<file path="config.mk">
export PLATFORM = ihp-sg13g2
export DESIGN_NAME = arbitro_registro_compartido
export DESIGN_NICKNAME = d
export VERILOG_FILES = /design/src/rtl/arbitro_registro_compartido_pkg.sv /design/src/rtl/arbitro_registro_compartido_selector_rr.sv /design/src/rtl/arbitro_registro_compartido.sv
export SDC_FILE = /design/constraint.sdc
export NUM_CORES = 1
export LEC_CHECK = 0
export CAP_MARGIN = 5
export CORE_MARGIN = 24
export CORE_UTILIZATION = 30
export DETAILED_ROUTE_END_ITERATION = 10
export DONT_BUFFER_PORTS = 1
export GPL_TIMING_DRIVEN = 0
export PLACE_DENSITY_LB_ADDON = 0.1
export SETUP_SLACK_MARGIN = 0.4
export SYNTH_ARGS = -nofsm -noshare
export SYNTH_HDL_FRONTEND = slang
export SYNTH_HIERARCHICAL = 1
export SYNTH_SLANG_ARGS = --single-unit
</file>
<file path="constraint.sdc">
create_clock -name clk -period 0.96 [get_ports clk]
set_input_delay 0.144 -clock clk [delete_from_list [all_inputs] [get_ports clk]]
set_output_delay 0.144 -clock clk [all_outputs]
set_load 0.1 [all_outputs]
</file>
<file path="src/rtl/arbitro_registro_compartido_pkg.sv">
// Shared definitions for the round-robin shared-register arbiter.
// Holds the FSM state encoding and the default sizing constants.
package arbitro_registro_compartido_pkg;

  localparam int unsigned ANCHO_DEF = 8;
  localparam int unsigned N_REQ_DEF = 4;
  localparam int unsigned ID_W_DEF  = 2;

  // Code 2'd3 is unused and recovers to ST_IDLE.
  typedef enum logic [1:0] {
    ST_IDLE     = 2'd0,
    ST_GRANT    = 2'd1,
    ST_WAIT_REL = 2'd2
  } state_t;

endpackage

</file>
<file path="src/rtl/arbitro_registro_compartido_selector_rr.sv">
// Combinational round-robin selector: rotate-and-priority-encode.
// Ports:
//   i_req       per-requester request vector
//   i_ptr       index of the last served requester (search starts at i_ptr+1)
//   o_winner_c  first set request found searching i_ptr+1, i_ptr+2, ... mod N_REQ
//   o_any_req_c any request bit set
module selector_rr
  import arbitro_registro_compartido_pkg::*;
#(
  parameter int unsigned N_REQ = N_REQ_DEF,
  parameter int unsigned ID_W  = ID_W_DEF
) (
  input  logic [N_REQ-1:0] i_req,
  input  logic [ID_W-1:0]  i_ptr,
  output logic [ID_W-1:0]  o_winner_c,
  output logic             o_any_req_c
);

  logic              w_found;
  logic [ID_W-1:0]   w_idx;

  // Search order starts just after the last owner, wrapping modulo N_REQ.
  always_comb begin
    o_winner_c  = '0;
    w_found     = 1'b0;
    w_idx       = '0;
    o_any_req_c = |i_req;
    for (int unsigned k = 1; k <= N_REQ; k++) begin
      w_idx = ID_W'((32'(i_ptr) + k) % N_REQ);
      if (!w_found && i_req[w_idx]) begin
        w_found    = 1'b1;
        o_winner_c = w_idx;
      end
    end
  end

endmodule

</file>
<file path="src/rtl/arbitro_registro_compartido.sv">
// Round-robin arbiter sharing one ANCHO-bit register among N_REQ requesters
// with a 4-phase req/ack handshake.
// Ports:
//   clk      rising-edge clock
//   rst      synchronous active-low reset
//   req      per-requester level request
//   D        flattened requester data, slice i = D[i*ANCHO +: ANCHO]
//   clr      synchronous clear of Q/q_valid (FSM untouched)
//   gnt      one-hot grant
//   ack      one-hot single-cycle load acknowledge
//   Q        shared register
//   owner    index of requester that last wrote Q
//   q_valid  Q holds written data since last reset/clr
module arbitro_registro_compartido
  import arbitro_registro_compartido_pkg::*;
#(
  parameter int unsigned ANCHO = ANCHO_DEF,
  parameter int unsigned N_REQ = N_REQ_DEF,
  parameter int unsigned ID_W  = ID_W_DEF
) (
  input  logic                   clk,
  input  logic                   rst,
  input  logic [N_REQ-1:0]       req,
  input  logic [N_REQ*ANCHO-1:0] D,
  input  logic                   clr,
  output logic [N_REQ-1:0]       gnt,
  output logic [N_REQ-1:0]       ack,
  output logic [ANCHO-1:0]       Q,
  output logic [ID_W-1:0]        owner,
  output logic                   q_valid
);

  state_t            r_state;
  state_t            w_state_nxt;
  logic [ID_W-1:0]   r_ptr,   w_ptr_nxt;
  logic [ID_W-1:0]   r_sel,   w_sel_nxt;
  logic [N_REQ-1:0]  r_gnt,   w_gnt_nxt;
  logic [N_REQ-1:0]  r_ack,   w_ack_nxt;
  logic [ANCHO-1:0]  r_q,     w_q_nxt;
  logic [ID_W-1:0]   r_owner, w_owner_nxt;
  logic              r_q_valid, w_q_valid_nxt;

  logic [ID_W-1:0]   w_winner;
  logic              w_any_req;
  logic [ANCHO-1:0]  w_d_slice [N_REQ];

  // Unflatten requester data for indexed selection.
  for (genvar gi = 0; gi < N_REQ; gi++) begin : g_slice
    assign w_d_slice[gi] = D[gi*ANCHO +: ANCHO];
  end

  selector_rr #(
    .N_REQ (N_REQ),
    .ID_W  (ID_W)
  ) u_selector_rr (
    .i_req       (req),
    .i_ptr       (r_ptr),
    .o_winner_c  (w_winner),
    .o_any_req_c (w_any_req)
  );

  // State and datapath registers.
  always_ff @(posedge clk) begin
    if (!rst) begin
      r_state   <= ST_IDLE;
      r_ptr     <= ID_W'(N_REQ - 1);
      r_sel     <= '0;
      r_gnt     <= '0;
      r_ack     <= '0;
      r_q       <= '0;
      r_owner   <= '0;
      r_q_valid <= 1'b0;
    end else begin
      r_state   <= w_state_nxt;
      r_ptr     <= w_ptr_nxt;
      r_sel     <= w_sel_nxt;
      r_gnt     <= w_gnt_nxt;
      r_ack     <= w_ack_nxt;
      r_q       <= w_q_nxt;
      r_owner   <= w_owner_nxt;
      r_q_valid <= w_q_valid_nxt;
    end
  end

  // Next-state and next-output logic.
  always_comb begin
    w_state_nxt   = r_state;
    w_ptr_nxt     = r_ptr;
    w_sel_nxt     = r_sel;
    w_gnt_nxt     = r_gnt;
    w_ack_nxt     = '0;
    w_q_nxt       = r_q;
    w_owner_nxt   = r_owner;
    w_q_valid_nxt = r_q_valid;

    // Clear applies first so a same-cycle write below overrides it.
    if (clr) begin
      w_q_nxt       = '0;
      w_q_valid_nxt = 1'b0;
    end

    case (r_state)
      ST_IDLE: begin
        w_gnt_nxt = '0;
        if (w_any_req) begin
          w_gnt_nxt   = N_REQ'(1) << w_winner;
          w_sel_nxt   = w_winner;
          w_state_nxt = ST_GRANT;
        end
      end
      ST_GRANT: begin
        if (req[r_sel]) begin
          w_q_nxt       = w_d_slice[r_sel];
          w_owner_nxt   = r_sel;
          w_q_valid_nxt = 1'b1;
          w_ack_nxt     = N_REQ'(1) << r_sel;
          w_state_nxt   = ST_WAIT_REL;
        end else begin
          // Withdrawn before load: ptr stays so priority is not consumed.
          w_gnt_nxt   = '0;
          w_state_nxt = ST_IDLE;
        end
      end
      ST_WAIT_REL: begin
        if (!req[r_sel]) begin
          w_gnt_nxt   = '0;
          w_ptr_nxt   = r_sel;
          w_state_nxt = ST_IDLE;
        end
      end
      default: begin
        w_gnt_nxt   = '0;
        w_state_nxt = ST_IDLE;
      end
    endcase
  end

  assign gnt     = r_gnt;
  assign ack     = r_ack;
  assign Q       = r_q;
  assign owner   = r_owner;
  assign q_valid = r_q_valid;

endmodule
</file>
* Word-level counts from Yosys, hierarchy flattened
Index checks and enable logic that the tools add are counted.
** Cells by class
- Add/subtract/negate cells :: 4
- Multiply operators :: 0
- Div/mod/pow operators :: 0
- Order comparisons :: 6
- Equality and inequality tests :: 5
- Shift operators :: 2
- Mux-type cells :: 33
- Bitwise gates (word level) :: 2
- Reductions and logical operators :: 14
** Operators by type and width (count)
- 8-bit two-way mux :: 5
- 8-bit binary-select mux with 2-bit select :: 1
- 2-bit by 3-bit < comparator with 1-bit output (second input constant) :: 5
- 2-bit two-way mux :: 7
- 1-bit two-way mux :: 11
- 1-bit binary-select mux with 2-bit select :: 5
- 4-bit two-way mux :: 2
- 4-bit one-hot mux with 2 select lines :: 1
- 2-bit AND reduction :: 4
- 1-bit by 2-bit left shift with 4-bit output (first input constant) :: 2
- 2-bit one-hot mux with 3 select lines :: 1
- 2-bit by 1-bit adder with 2-bit output (second input constant) :: 2
- 2-bit adder (second input constant) :: 2
- 2-bit != test (second input constant) :: 2
- 4-bit OR reduction :: 1
- 3-bit >= comparator (second input constant) :: 1
- 1-bit logical AND :: 3
- 1-bit logical NOT :: 3
- 2-bit NOT with 3-bit output :: 1
- 3-bit AND reduction :: 1
- 2-bit by 1-bit equality test with 1-bit output (second input constant) :: 1
- 2-bit equality test (second input constant) :: 1
- 2-bit logical NOT :: 1
- 2-bit by 1-bit != test with 1-bit output (second input constant) :: 1
- 2 further kinds :: 2
** Storage, ports and cells
- Flip-flop bits (word level) :: 25
- Bits in latches :: 0
- Memory bits (writable) :: 0
- Bits in read-only memories :: 0
- Input port bits :: 39
- Output and inout port bits :: 19
- Word-level logic and storage cells :: 74
- Memories kept :: 0

* Logic depth before layout (Yosys ltp)
Gate-level depths: netlist of run 1.
- Depth after elaboration :: 16
- Gate-level depth with buffers :: 6
- Gate-level depth less buffers :: 6

* Modules after synthesis
The synthesis of run 1 kept the hierarchy.
** Modules (own cells, without submodules)
- arbitro_registro_compartido :: times used 1, cells an instance 127, area each 2478.4 um^2, sequential area each 1224.7 um^2
- selector_rr :: times used 1, cells an instance 14, area each 136.0 um^2, sequential area each 0.0 um^2

* Least setup slack after synthesis of run 1
Ideal clock, no wire load.
- Kind :: register to register
- Start :: reg r_ptr[1]
- End :: reg r_gnt[2] (netlist: gnt[2])
- Library setup time :: 0.128 ns
- Arrival time :: 0.837 ns
- Required time :: 0.832 ns
- Setup slack :: -0.005 ns
- Stages on the path, launching flop included :: 7
- Buffers on the path :: 0
- Period minus slack after synthesis :: 0.965 ns
- Cell sequence :: dfrbpq_1 mux2_1 a22oi_1 o21ai_1 nor3_1 nand2_1 a22oi_1
** On the way
- Cells in the longest elaborated chain, start to end :: 16
- Elaborated cells between the ends (all ways) :: 28
- Those cells by class :: add/sub: 4; shift: 1; mux: 17; reduce/logical: 6
** RTL lines
- start, declared :: line arbitro_registro_compartido.sv:35 : logic [ID_W-1:0] r_ptr, w_ptr_nxt;
- start signal, assigned :: line arbitro_registro_compartido.sv:66 : r_ptr <= ID_W'(N_REQ - 1);
- start signal, assigned :: line arbitro_registro_compartido.sv:75 : r_ptr <= w_ptr_nxt;
- 2-bit by 1-bit adder with 2-bit output :: line arbitro_registro_compartido_selector_rr.sv:29 : w_idx = ID_W'((32'(i_ptr) + k) % N_REQ);
- 1-bit binary-select mux with 2-bit select :: line arbitro_registro_compartido_selector_rr.sv:30 : if (!w_found && i_req[w_idx]) begin
- 1-bit two-way mux (implied by the code) :: line arbitro_registro_compartido_selector_rr.sv:30
- 1-bit two-way mux :: line arbitro_registro_compartido_selector_rr.sv:30
- 1-bit logical NOT :: line arbitro_registro_compartido_selector_rr.sv:30
- 1-bit logical AND :: line arbitro_registro_compartido_selector_rr.sv:30
- 1-bit two-way mux :: line arbitro_registro_compartido_selector_rr.sv:30
- 1-bit logical NOT :: line arbitro_registro_compartido_selector_rr.sv:30
- 1-bit logical AND :: line arbitro_registro_compartido_selector_rr.sv:30
- 1-bit two-way mux :: line arbitro_registro_compartido_selector_rr.sv:30
- 1-bit logical NOT :: line arbitro_registro_compartido_selector_rr.sv:30
- 1-bit logical AND :: line arbitro_registro_compartido_selector_rr.sv:30
- 2-bit two-way mux (*) :: line arbitro_registro_compartido_selector_rr.sv:30
- named net w_winner[0] :: line arbitro_registro_compartido.sv:43 : logic [ID_W-1:0] w_winner;
- 1-bit by 2-bit left shift with 4-bit output (*) :: line arbitro_registro_compartido.sv:106 : w_gnt_nxt = N_REQ'(1) << w_winner;
- 4-bit two-way mux (*) :: line arbitro_registro_compartido.sv:105 : if (w_any_req) begin
- 4-bit one-hot mux with 2 select lines (*) :: line arbitro_registro_compartido.sv:102 : case (r_state)
- end signal, assigned :: line arbitro_registro_compartido.sv:77 : r_gnt <= w_gnt_nxt;
- end, declared :: line arbitro_registro_compartido.sv:37 : logic [N_REQ-1:0] r_gnt, w_gnt_nxt;
The timed path passes the listed nets; every way through them passes the cells marked *. The select of a mux whose other input is x is not followed.
A chain may end at the register's enable or synchronous reset.

* Worst setup path after layout of run 1
- Start :: reg r_sel[0]
- End :: reg r_q[2] (netlist: Q[2])
** On the way
- Cells in the longest elaborated chain, start to end :: 6
- Elaborated cells between the ends (all ways) :: 8
- Those cells by class :: mux: 7; bitwise: 1
** RTL lines
- start, declared :: line arbitro_registro_compartido.sv:36 : logic [ID_W-1:0] r_sel, w_sel_nxt;
- start signal, assigned :: line arbitro_registro_compartido.sv:76 : r_sel <= w_sel_nxt;
- 2-bit NOT with 3-bit output (implied by the code) :: line arbitro_registro_compartido.sv:113 : w_q_nxt = w_d_slice[r_sel];
- 8-bit binary-select mux with 2-bit select :: line arbitro_registro_compartido.sv:113
- 8-bit two-way mux (implied by the code) (2 in series) :: line arbitro_registro_compartido.sv:113
- 8-bit two-way mux (*) :: line arbitro_registro_compartido.sv:112 : if (req[r_sel]) begin
- 8-bit two-way mux (*) :: line arbitro_registro_compartido.sv:102
- end signal, assigned :: line arbitro_registro_compartido.sv:79 : r_q <= w_q_nxt;
- end, declared :: line arbitro_registro_compartido.sv:39 : logic [ANCHO-1:0] r_q, w_q_nxt;
Every way passes the cells marked *; elsewhere a longest branch is shown, timed or not. The select of a mux whose other input is x is not followed.

==> impl_metrics.yaml, run 1 <==
run_status:
  status: "finished with violations"
  violations: "negative setup slack"
clock_tree:
  cts_hold_buf: 0
  clock_sinks: 25
  cts_root_buf: "buf_4"
  tritoncts: "built"
  cts.htree.levels: 2
  clk_latency_ps: 200
  cts_made_buffers: 5
  cts_buffer_depth: 2
  clk_pin_slew_ps: 50
global_route:
  grt_max_degree: 9
  grt_pass1_vias: 1233
  grt_pass1_wl_mm: 9.32
  grt_overflow_total: 0
  antenna_found_initial: 0
  gr-usage-all-layers_pct: 4.40
sta:
  report.final.slew_viol_count: 0
  fin_crit_sh_pct: 106
  drv_fanout: 0
  fin_tns_setup_ps: -421
  setup_violations: 12
  worst_slew_pin_slew_ps: 233
  fmax_mhz: 981
  maxSlewHeadroom_pct: 90.7
  fin_skew_ps: 1.89
  hold_viol_final: 0
  min_period_ps: 1020
  final.setup.worst_slack_ps: -59.0
  rsz0062_at_grt: "true"
route:
  ant_nets: 0
  drt_wl_total_mm: 6.45
  first_pass_iters: 4
  via_count: 1181
  drtIter0Drc: 75
  via_per_inst: 5.93
  wl_per_cell_um: 32.4
  drc: 0
die:
  taps: 0
  die_x_um: 141
  dieHeight_um: 141
  dieArea_um2: 20000
  start_util_pct: 30.9
  ioPinCount: 58
  floorplan.rows: 24
  core_region_area_um2: 8450
logic_synthesis:
  syn_avg_cell_area_um2: 18.5
  syn_area_um2: 2610
  synthFlopType: "dfrbpq_1"
  ys_seq_area_share_pct: 46.8
  ys.warnings.count: 4
  synth_seq_cells: 25
  synth_cells: 141
  synthDistinctLibCells: 28
finish:
  final_cell_mix: "25 x tiehi, 22 x dfrbpq_2, 17 x buf_1, 15 x inv_1, 14 x o21ai_1"
  fin_area_um2: 3420
  layout.nets: 237
  area_delta_synth_final_pct: 30.7
  drive_gt1_share_pct: 32.2
  fillers: 544
  n_antenna_cell: 0
  final_common_cell: "tiehi"
placement:
  gp_congestion: 0.511
  placed_area_um2: 2930
  place_hpwl_mm: 5.21
  portBuffers: 0
pwr:
  combPwrFrac_pct: 17.4
  peakVddDrop_v: 0.0123
  p_per_area_nw_per_um2: 746
  p_int_mw: 1.95
  power.leakage_nw: 331
  power.switching_uw: 601
  p_sw_share_pct: 23.5
  pwr-share-seq_pct: 65.2
  p_clk_share_pct: 17.4
run:
  cap_violations: 0
min_path:
  hold_class: "in -> reg"
setup_path:
  crit_start: "r_sel[0]"
  cp-end-kind: "register"
  reg2reg_to: "Q[2]"
  arrival_ps: 1090
  worstPathRequired_ps: 1040
  reg2reg_slack_ps: -60
  critPathKind: "reg -> reg"
  cp-start-kind: "register"
  timing.critical_path.to: "Q[2]"
  r2r_cells: 7
  r2r-start: "r_sel[0]"
  cp_max_fo: 8
## worst min path at each step
stage               slack, ps  cells past startpoint  endpoint  startpoint
finish                     30                      1  r_sel[1]         rst
global route               20                      1  r_sel[1]         rst
CTS                        30                      1  r_sel[1]         rst
detailed placement        240                      1  r_sel[1]         rst
global placement          240                      1  r_sel[1]         rst
floorplan                 230                      1  r_sel[1]         rst
## final cells by class
type / instances / area (µm²) / share of cell area (%)
Timing Repair Buffer: 26 / 381 / 11.1
Buffer: 9 / 158 / 4.62
Sequential cell: 25 / 1260 / 37.0
Clock inverter: 3 / 16.3 / 0.478
Inverter: 12 / 65.3 / 1.91
Clock buffer: 5 / 72.6 / 2.12
Multi-Input combinational cell: 94 / 1280 / 37.4
Tie cell: 25 / 181 / 5.31
## kinds of logic (layout without fill, tap and decap cells)
kind of cell           count (synthesis)  in the layout  synth area share, %
AND/OR/NAND/NOR                       46             46                 16.8
multiplexers                          14             14                 16.6
XOR/XNOR                               1              1                0.555
buffers and inverters                 21             55                 7.29
AO/OA/AOI/OAI                         33             33                 11.7
flip-flops                            25             25                 46.8
other                                  1             25                0.278
## cells in the mapped netlist, types with 2 or more instances
cell      instances  share of area, %
dfrbpq_1         25                47
a21oi_1          16               5.6
o21ai_1          14               4.9
inv_1            12               2.5
mux4_1            9                13
nand4_1           8               3.3
nor3_1            7               2.4
nand2_1           6               1.7
mux2_1            5               3.5
nand3_1           5               1.7
nor2_1            5               1.4
buf_2             4               1.4
nor2b_1           4               1.4
a22oi_1           3               1.2
and2_1            2              0.69
buf_1             2              0.56
buf_4             2               1.1
nand2b_1          2              0.69
## per-stage QoR
step	hold WS, ps	std cells	power [mW]	worst slack [ps]	utilization [%]
after floorplan	231	165	1.95	63.7	-
after global placement	239	165	2.01	-34.6	34.0
after detailed placement	239	173	2.03	-251	34.7
after CTS	25.9	194	2.53	-66.1	38.8
after global routing	17.3	199	2.66	-115	40.5
final	29.1	199	2.55	-59.0	40.5
## per-layer routing
layer / part of all wire, % / up-vias / wire length, µm / GRT usage, %
Metal1: - / 630 / - / -
Metal4: 1.9 / 2 / 125 / 0
Metal2: 60 / 532 / 3870 / 12.2
Metal3: 38 / 17 / 2450 / 6.16
Metal5: 0.11 / - / 7 / 0
## worst max-delay path, stage by stage (launching register included)
cell and delay, ps:
dfrbpq_2 210, buf_16 80, mux2_1 170, and3_1 100
buf_8 80, buf_16 70, o21ai_1 100, a21oi_1 80
## state kept, by name (all words and copies together), names as in the netlist
name / cells
Q: 8
r_sel: 2
r_state: 2
q_valid: 1
gnt: 4
ack: 4
r_ptr: 2
owner: 2
## power groups by stage
stage / Clock (mW) / Sequential, mW / Combinational (mW)
after global routing: 0.516 / 1.67 / 0.480
after CTS: 0.465 / 1.66 / 0.405
after floorplan: 0 / 1.67 / 0.283
after detailed placement: 0 / 1.69 / 0.341
after global placement: 0 / 1.68 / 0.326
final: 0.444 / 1.66 / 0.443
## repair_timing
item	CTS	global route
setup buffers	13	5
gates resized for setup	24	17
setup endpoints to repair	44	44
pin swaps	14	16
No activity file was read; power rests on OpenSTA's default activity.
==> inputs of run 2 (changes only) <==
CORE_MARGIN = unset   (was 24)
SLEW_MARGIN = 20   (was unset)
==> run 2 against run 1 <==
Global-route usage up 0.78 points. Die area down 18%. Register-to-register slack barely moved. Highest routed layer is now Metal4. The flow still finishes with violations (negative setup slack). Core utilization is 0.45 points higher. Non-clock buffer count did not move. Routed wire length fell by 6.3%. Clock-buffer cell count is the same. Critical path type unchanged. Sequential share of layout area shrank 0.21 points. Final cell count unchanged. Combinational power grew 1%.
==> impl_metrics.yaml, run 2 (synthesis gave the netlist of run 1 again) <==
finish:
  final_common_cell: "tiehi"
  fillers: 517
  area_delta_synth_final_pct: 31.5
  area.sequential_um2: 1260
  largest_reg_flops: 8
  final_cell_mix: "25 x tiehi, 22 x dfrbpq_2, 15 x buf_1, 14 x inv_1, 14 x o21ai_1"
  fin_area_um2: 3440
  drive_gt1_share_pct: 34.7
  n_antenna_cell: 0
  layout.nets: 237
  multi_input_area_um2: 1290
  final_util_pct: 40.9
sta:
  fin_skew_ps: 8.52
  hold_ws_ps: 21.8
  final.setup.worst_slack_ps: -50.9
  rsz0062_at_grt: "true"
  drv_fanout: 0
  fmax_mhz: 989
  fin_crit_sh_pct: 105
  fin_tns_setup_ps: -382
  maxSlewHeadroom_pct: 90.7
  hold_viol_final: 0
  min_period_ps: 1010
  worst_slew_pin_slew_ps: 233
  report.final.slew_viol_count: 0
  setup_violations: 15
pwr:
  peakVddDrop_v: 0.00311
  p_per_area_nw_per_um2: 745
  p_total_mw: 2.56
  power.leakage_nw: 334
die:
  core_region_area_um2: 8400
  start_util_pct: 31.1
  taps: 0
  die_x_um: 128
  dieArea_um2: 16500
  floorplan.rows: 24
  dieHeight_um: 128
  ioPinCount: 58
global_route:
  grt_overflow_total: 0
  antenna_found_initial: 0
  gr-usage-all-layers_pct: 5.18
  grt_pass1_vias: 1201
  grt_pass1_wl_mm: 8.94
  grt_max_degree: 9
route:
  drt_wl_total_mm: 6.05
  drc: 0
  wl_per_cell_um: 30.4
  via_per_inst: 5.89
  via_count: 1173
  drtIter0Drc: 47
  ant_nets: 0
  first_pass_iters: 4
clock_tree:
  cts_buffer_depth: 2
  cts_root_buf: "buf_4"
  cts_hold_buf: 0
  cts.htree.levels: 2
  clock_sinks: 25
  cts_made_buffers: 5
  clk_pin_slew_ps: 50
  clk_latency_ps: 200
  tritoncts: "built"
setup_path:
  crit_start: "r_sel[0]"
  reg2reg_slack_ps: -50
  cp_max_fo: 8
  r2r-start: "r_sel[0]"
  r2r_cells: 7
  critPathSlowestCell: "dfrbpq_2"
  cp_cell_sequence: "buf_16 -> mux2_1 -> nand3_1 -> buf_2 -> buf_8 -> nand4_1 -> a21oi_1"
  cp-start-kind: "register"
  reg2reg_to: "Q[0]"
  cp-end-kind: "register"
  slowest_delay_ps: 210
  worstPathRequired_ps: 1030
  critPathKind: "reg -> reg"
  arrival_ps: 1080
placement:
  placed_area_um2: 2930
  gp_congestion: 0.470
  place_hpwl_mm: 4.77
  portBuffers: 0
run_status:
  status: "finished with violations"
  violations: "negative setup slack"
run:
  cap_violations: 0
min_path:
  hold_start: "rst"
  whs_path_depth: 1
  hold_class: "in -> reg"
  whs_endpoint: "r_sel[1]"
[run 2: changes by cell type in the layout (fill, tap and decap cells not counted)]
cell     change
buf_1        -2
a21oi_1      -1
a21oi_2      +1
buf_2        +1
buf_4        +1
inv_1        -1
inv_2        +1
nor2b_1      -1
nor2b_2      +1
[run 2: per-stage QoR]
step           cells  setup slack [ps]
2_1_floorplan    165              63.7
3_3_place_gp     165             -42.9
3_5_place_dp     173              -238
4_1_cts          195             -55.4
5_1_grt          199              -102
6_report         199             -50.9
[run 2: timing repair]
action | in CTS | in global routing
setup endpoints to repair | 44 | 44
pin swaps | 24 | 17
resized for setup | 29 | 17
setup buffers | 14 | 4
[run 2: metal layers]
metal,global-route usage [%],wire length [µm]
Metal5,0,0
Metal2,14.1,3660
Metal3,7.24,2310
Metal4,0.203,80
[run 2: worst max path at each step]
stage | to | slack [ps] | cells past startpoint
2_1_floorplan | Q[3] | 60 | 5
3_3_place_gp | gnt[0] | -40 | 6
3_5_place_dp | Q[5] | -240 | 6
4_1_cts | Q[0] | -60 | 7
5_1_grt | gnt[3] | -100 | 7
6_report | Q[0] | -50 | 7
[run 2: final cells by class]
| type | count | area share [%] |
|---|---|---|
| multi-input cells | 94 | 37.5 |
| clock inverters | 3 | 0.475 |
| tie cells | 25 | 5.28 |
| flip-flops and latches | 25 | 36.8 |
| clock buffers | 5 | 2.11 |
| plain buffers | 9 | 4.59 |
| inverters | 12 | 1.95 |
| repair buffers | 26 | 11.3 |
[run 2: report_power, final]
group,internal [mW],switching (mW)
Sequential,1.49,0.176
Clock,0.202,0.248
Combinational,0.262,0.187
Total,1.95,0.610
[run 2: worst max-delay path, delay by kind of cell (launching register included)]
kind	cells	cell delay [ps]
multiplexers	1	160
AO/OA/AOI/OAI	1	100
AND/OR/NAND/NOR	2	150
flip-flops	1	210
buffers and inverters	3	270
==> inputs of run 3 (changes only) <==
CORE_ASPECT_RATIO = 2   (was unset)
==> run 3 against run 2 <==
The run still ends with negative setup slack unresolved. Fmax grew 0.29%. Die area grew 2.4%. Total power shrank 0.76%. Core utilization decreased by 0.28 points. First-iteration DRC count shrank 15%. Critical path type unchanged. Clock power down 3%. Sequential share of layout area is 0.42 points higher. Design area fell by 0.84%. Largest cell class unchanged.
==> impl_metrics.yaml, run 3 (synthesis gave the netlist of run 1 again) <==
run_status:
  status: "finished with violations"
  violations: "negative setup slack"
finish:
  drive_gt1_share_pct: 33.3
  final_cell_mix: "25 x tiehi, 24 x dfrbpq_2, 18 x buf_1, 15 x inv_1, 14 x o21ai_1"
  n_antenna_cell: 0
  fin_area_um2: 3410
  final_util_pct: 40.6
  largest_reg_flops: 8
  layout.cells.non_filler: 201
  layout.nets: 239
  fillers: 539
  area_delta_synth_final_pct: 30.4
  final_common_cell: "tiehi"
clock_tree:
  clk_latency_ps: 200
  clk_pin_slew_ps: 50
  cts_made_buffers: 5
  cts_buffer_depth: 2
  clock_sinks: 25
  tritoncts: "built"
  cts_hold_buf: 0
  cts_root_buf: "buf_4"
  cts.htree.levels: 2
sta:
  fin_tns_setup_ps: -443
  rsz0062_at_grt: "true"
  hold_ws_ps: 30.3
  worst_slew_pin_slew_ps: 234
  final.setup.worst_slack_ps: -48.0
  fin_skew_ps: 8.57
  setup_violations: 15
  maxSlewHeadroom_pct: 90.7
  fin_crit_sh_pct: 105
  hold_viol_final: 0
  fmax_mhz: 992
  report.final.slew_viol_count: 0
  min_period_ps: 1010
  drv_fanout: 0
global_route:
  grt_pass1_vias: 1220
  gr-usage-all-layers_pct: 5.09
  antenna_found_initial: 0
  grt_overflow_total: 0
  grt_pass1_wl_mm: 9.02
  grt_max_degree: 9
placement:
  portBuffers: 0
  place_hpwl_mm: 4.83
  placed_area_um2: 2930
  place_ws_ps: -252
  gp_congestion: 0.517
  dp.cells: 173
route:
  drtIter0Drc: 40
  drt_wl_total_mm: 6.16
  drc: 0
  via_count: 1235
  ant_nets: 0
  first_pass_iters: 4
  via_per_inst: 6.14
  wl_per_cell_um: 30.6
pwr:
  peakVddDrop_v: 0.00771
  p_total_mw: 2.54
  power.leakage_nw: 328
  p_per_area_nw_per_um2: 746
die:
  taps: 0
  dieHeight_um: 167
  core_region_area_um2: 8390
  floorplan.rows: 34
  dieArea_um2: 16900
  ioPinCount: 58
  start_util_pct: 31.2
  die_x_um: 101
setup_path:
  cp-end-kind: "register"
  arrival_ps: 1080
  critPathSlowestCell: "dfrbpq_2"
  reg2reg_slack_ps: -50
  cp_max_fo: 8
  cp-start-kind: "register"
  cp_cell_sequence: "buf_16 -> mux2_1 -> nand3_1 -> buf_2 -> buf_8 -> nand4_1 -> a21oi_1"
  worstPathRequired_ps: 1030
  slowest_delay_ps: 210
  critPathKind: "reg -> reg"
  r2r_cells: 7
min_path:
  hold_class: "in -> reg"
  whs_path_depth: 1
run:
  cap_violations: 0
run 3: cell types whose count changed in the layout (fill, tap and decap cells not counted), sizes merged:
cell  delta
buf      +2
run 3: final cells by class:
| class | instances | area [µm²] | area share, % |
|---|---|---|---|
| Buffer | 9 | 158 | 4.63 |
| Clock buffer | 5 | 72.6 | 2.13 |
| Clock inverter | 3 | 16.3 | 0.479 |
| Inverter | 12 | 65.3 | 1.92 |
| Multi-Input combinational cell | 94 | 1280 | 37.5 |
| Sequential cell | 25 | 1270 | 37.2 |
| Tie cell | 25 | 181 | 5.32 |
| Timing Repair Buffer | 28 | 370 | 10.9 |
run 3: metal layers:
layer / part of all wire (%) / up-vias / GRT usage, % / wire length (µm)
Metal2: 61 / 574 / 14.8 / 3750
Metal4: 1.6 / 0 / 0 / 101
Metal1: - / 638 / - / -
Metal3: 37 / 23 / 6.72 / 2310
Metal5: 0 / - / 0 / 0
run 3: final timing paths:
| kind | from | to |
|---|---|---|
| worst min register to register | r_ptr[1] | r_ptr[1] |
| worst min-delay path | rst | r_sel[1] |
| worst max register to register | r_sel[0] | Q[5] |
| worst max-delay path | r_sel[0] | Q[5] |
run 3: critical path: cells and delay by family (launching register included):
| family | cells | cell delay (ps) |
|---|---|---|
| buf+inv | 3 | 270 |
| flops | 1 | 210 |
| simple gates | 2 | 140 |
| mux | 1 | 160 |
| compound gates | 1 | 90 |
run 3: timing repair:
item                                    CTS  global route
pin swaps                                13            21
gates resized for setup                  24            18
setup buffers                            11             9
endpoints found under the setup margin   44            44
run 3: where the power goes:
part	internal [mW]	switching, mW	total [mW]
clock	0.202	0.236	0.439
sequential	1.49	0.176	1.67
combinational	0.253	0.186	0.438
total	1.95	0.598	2.54
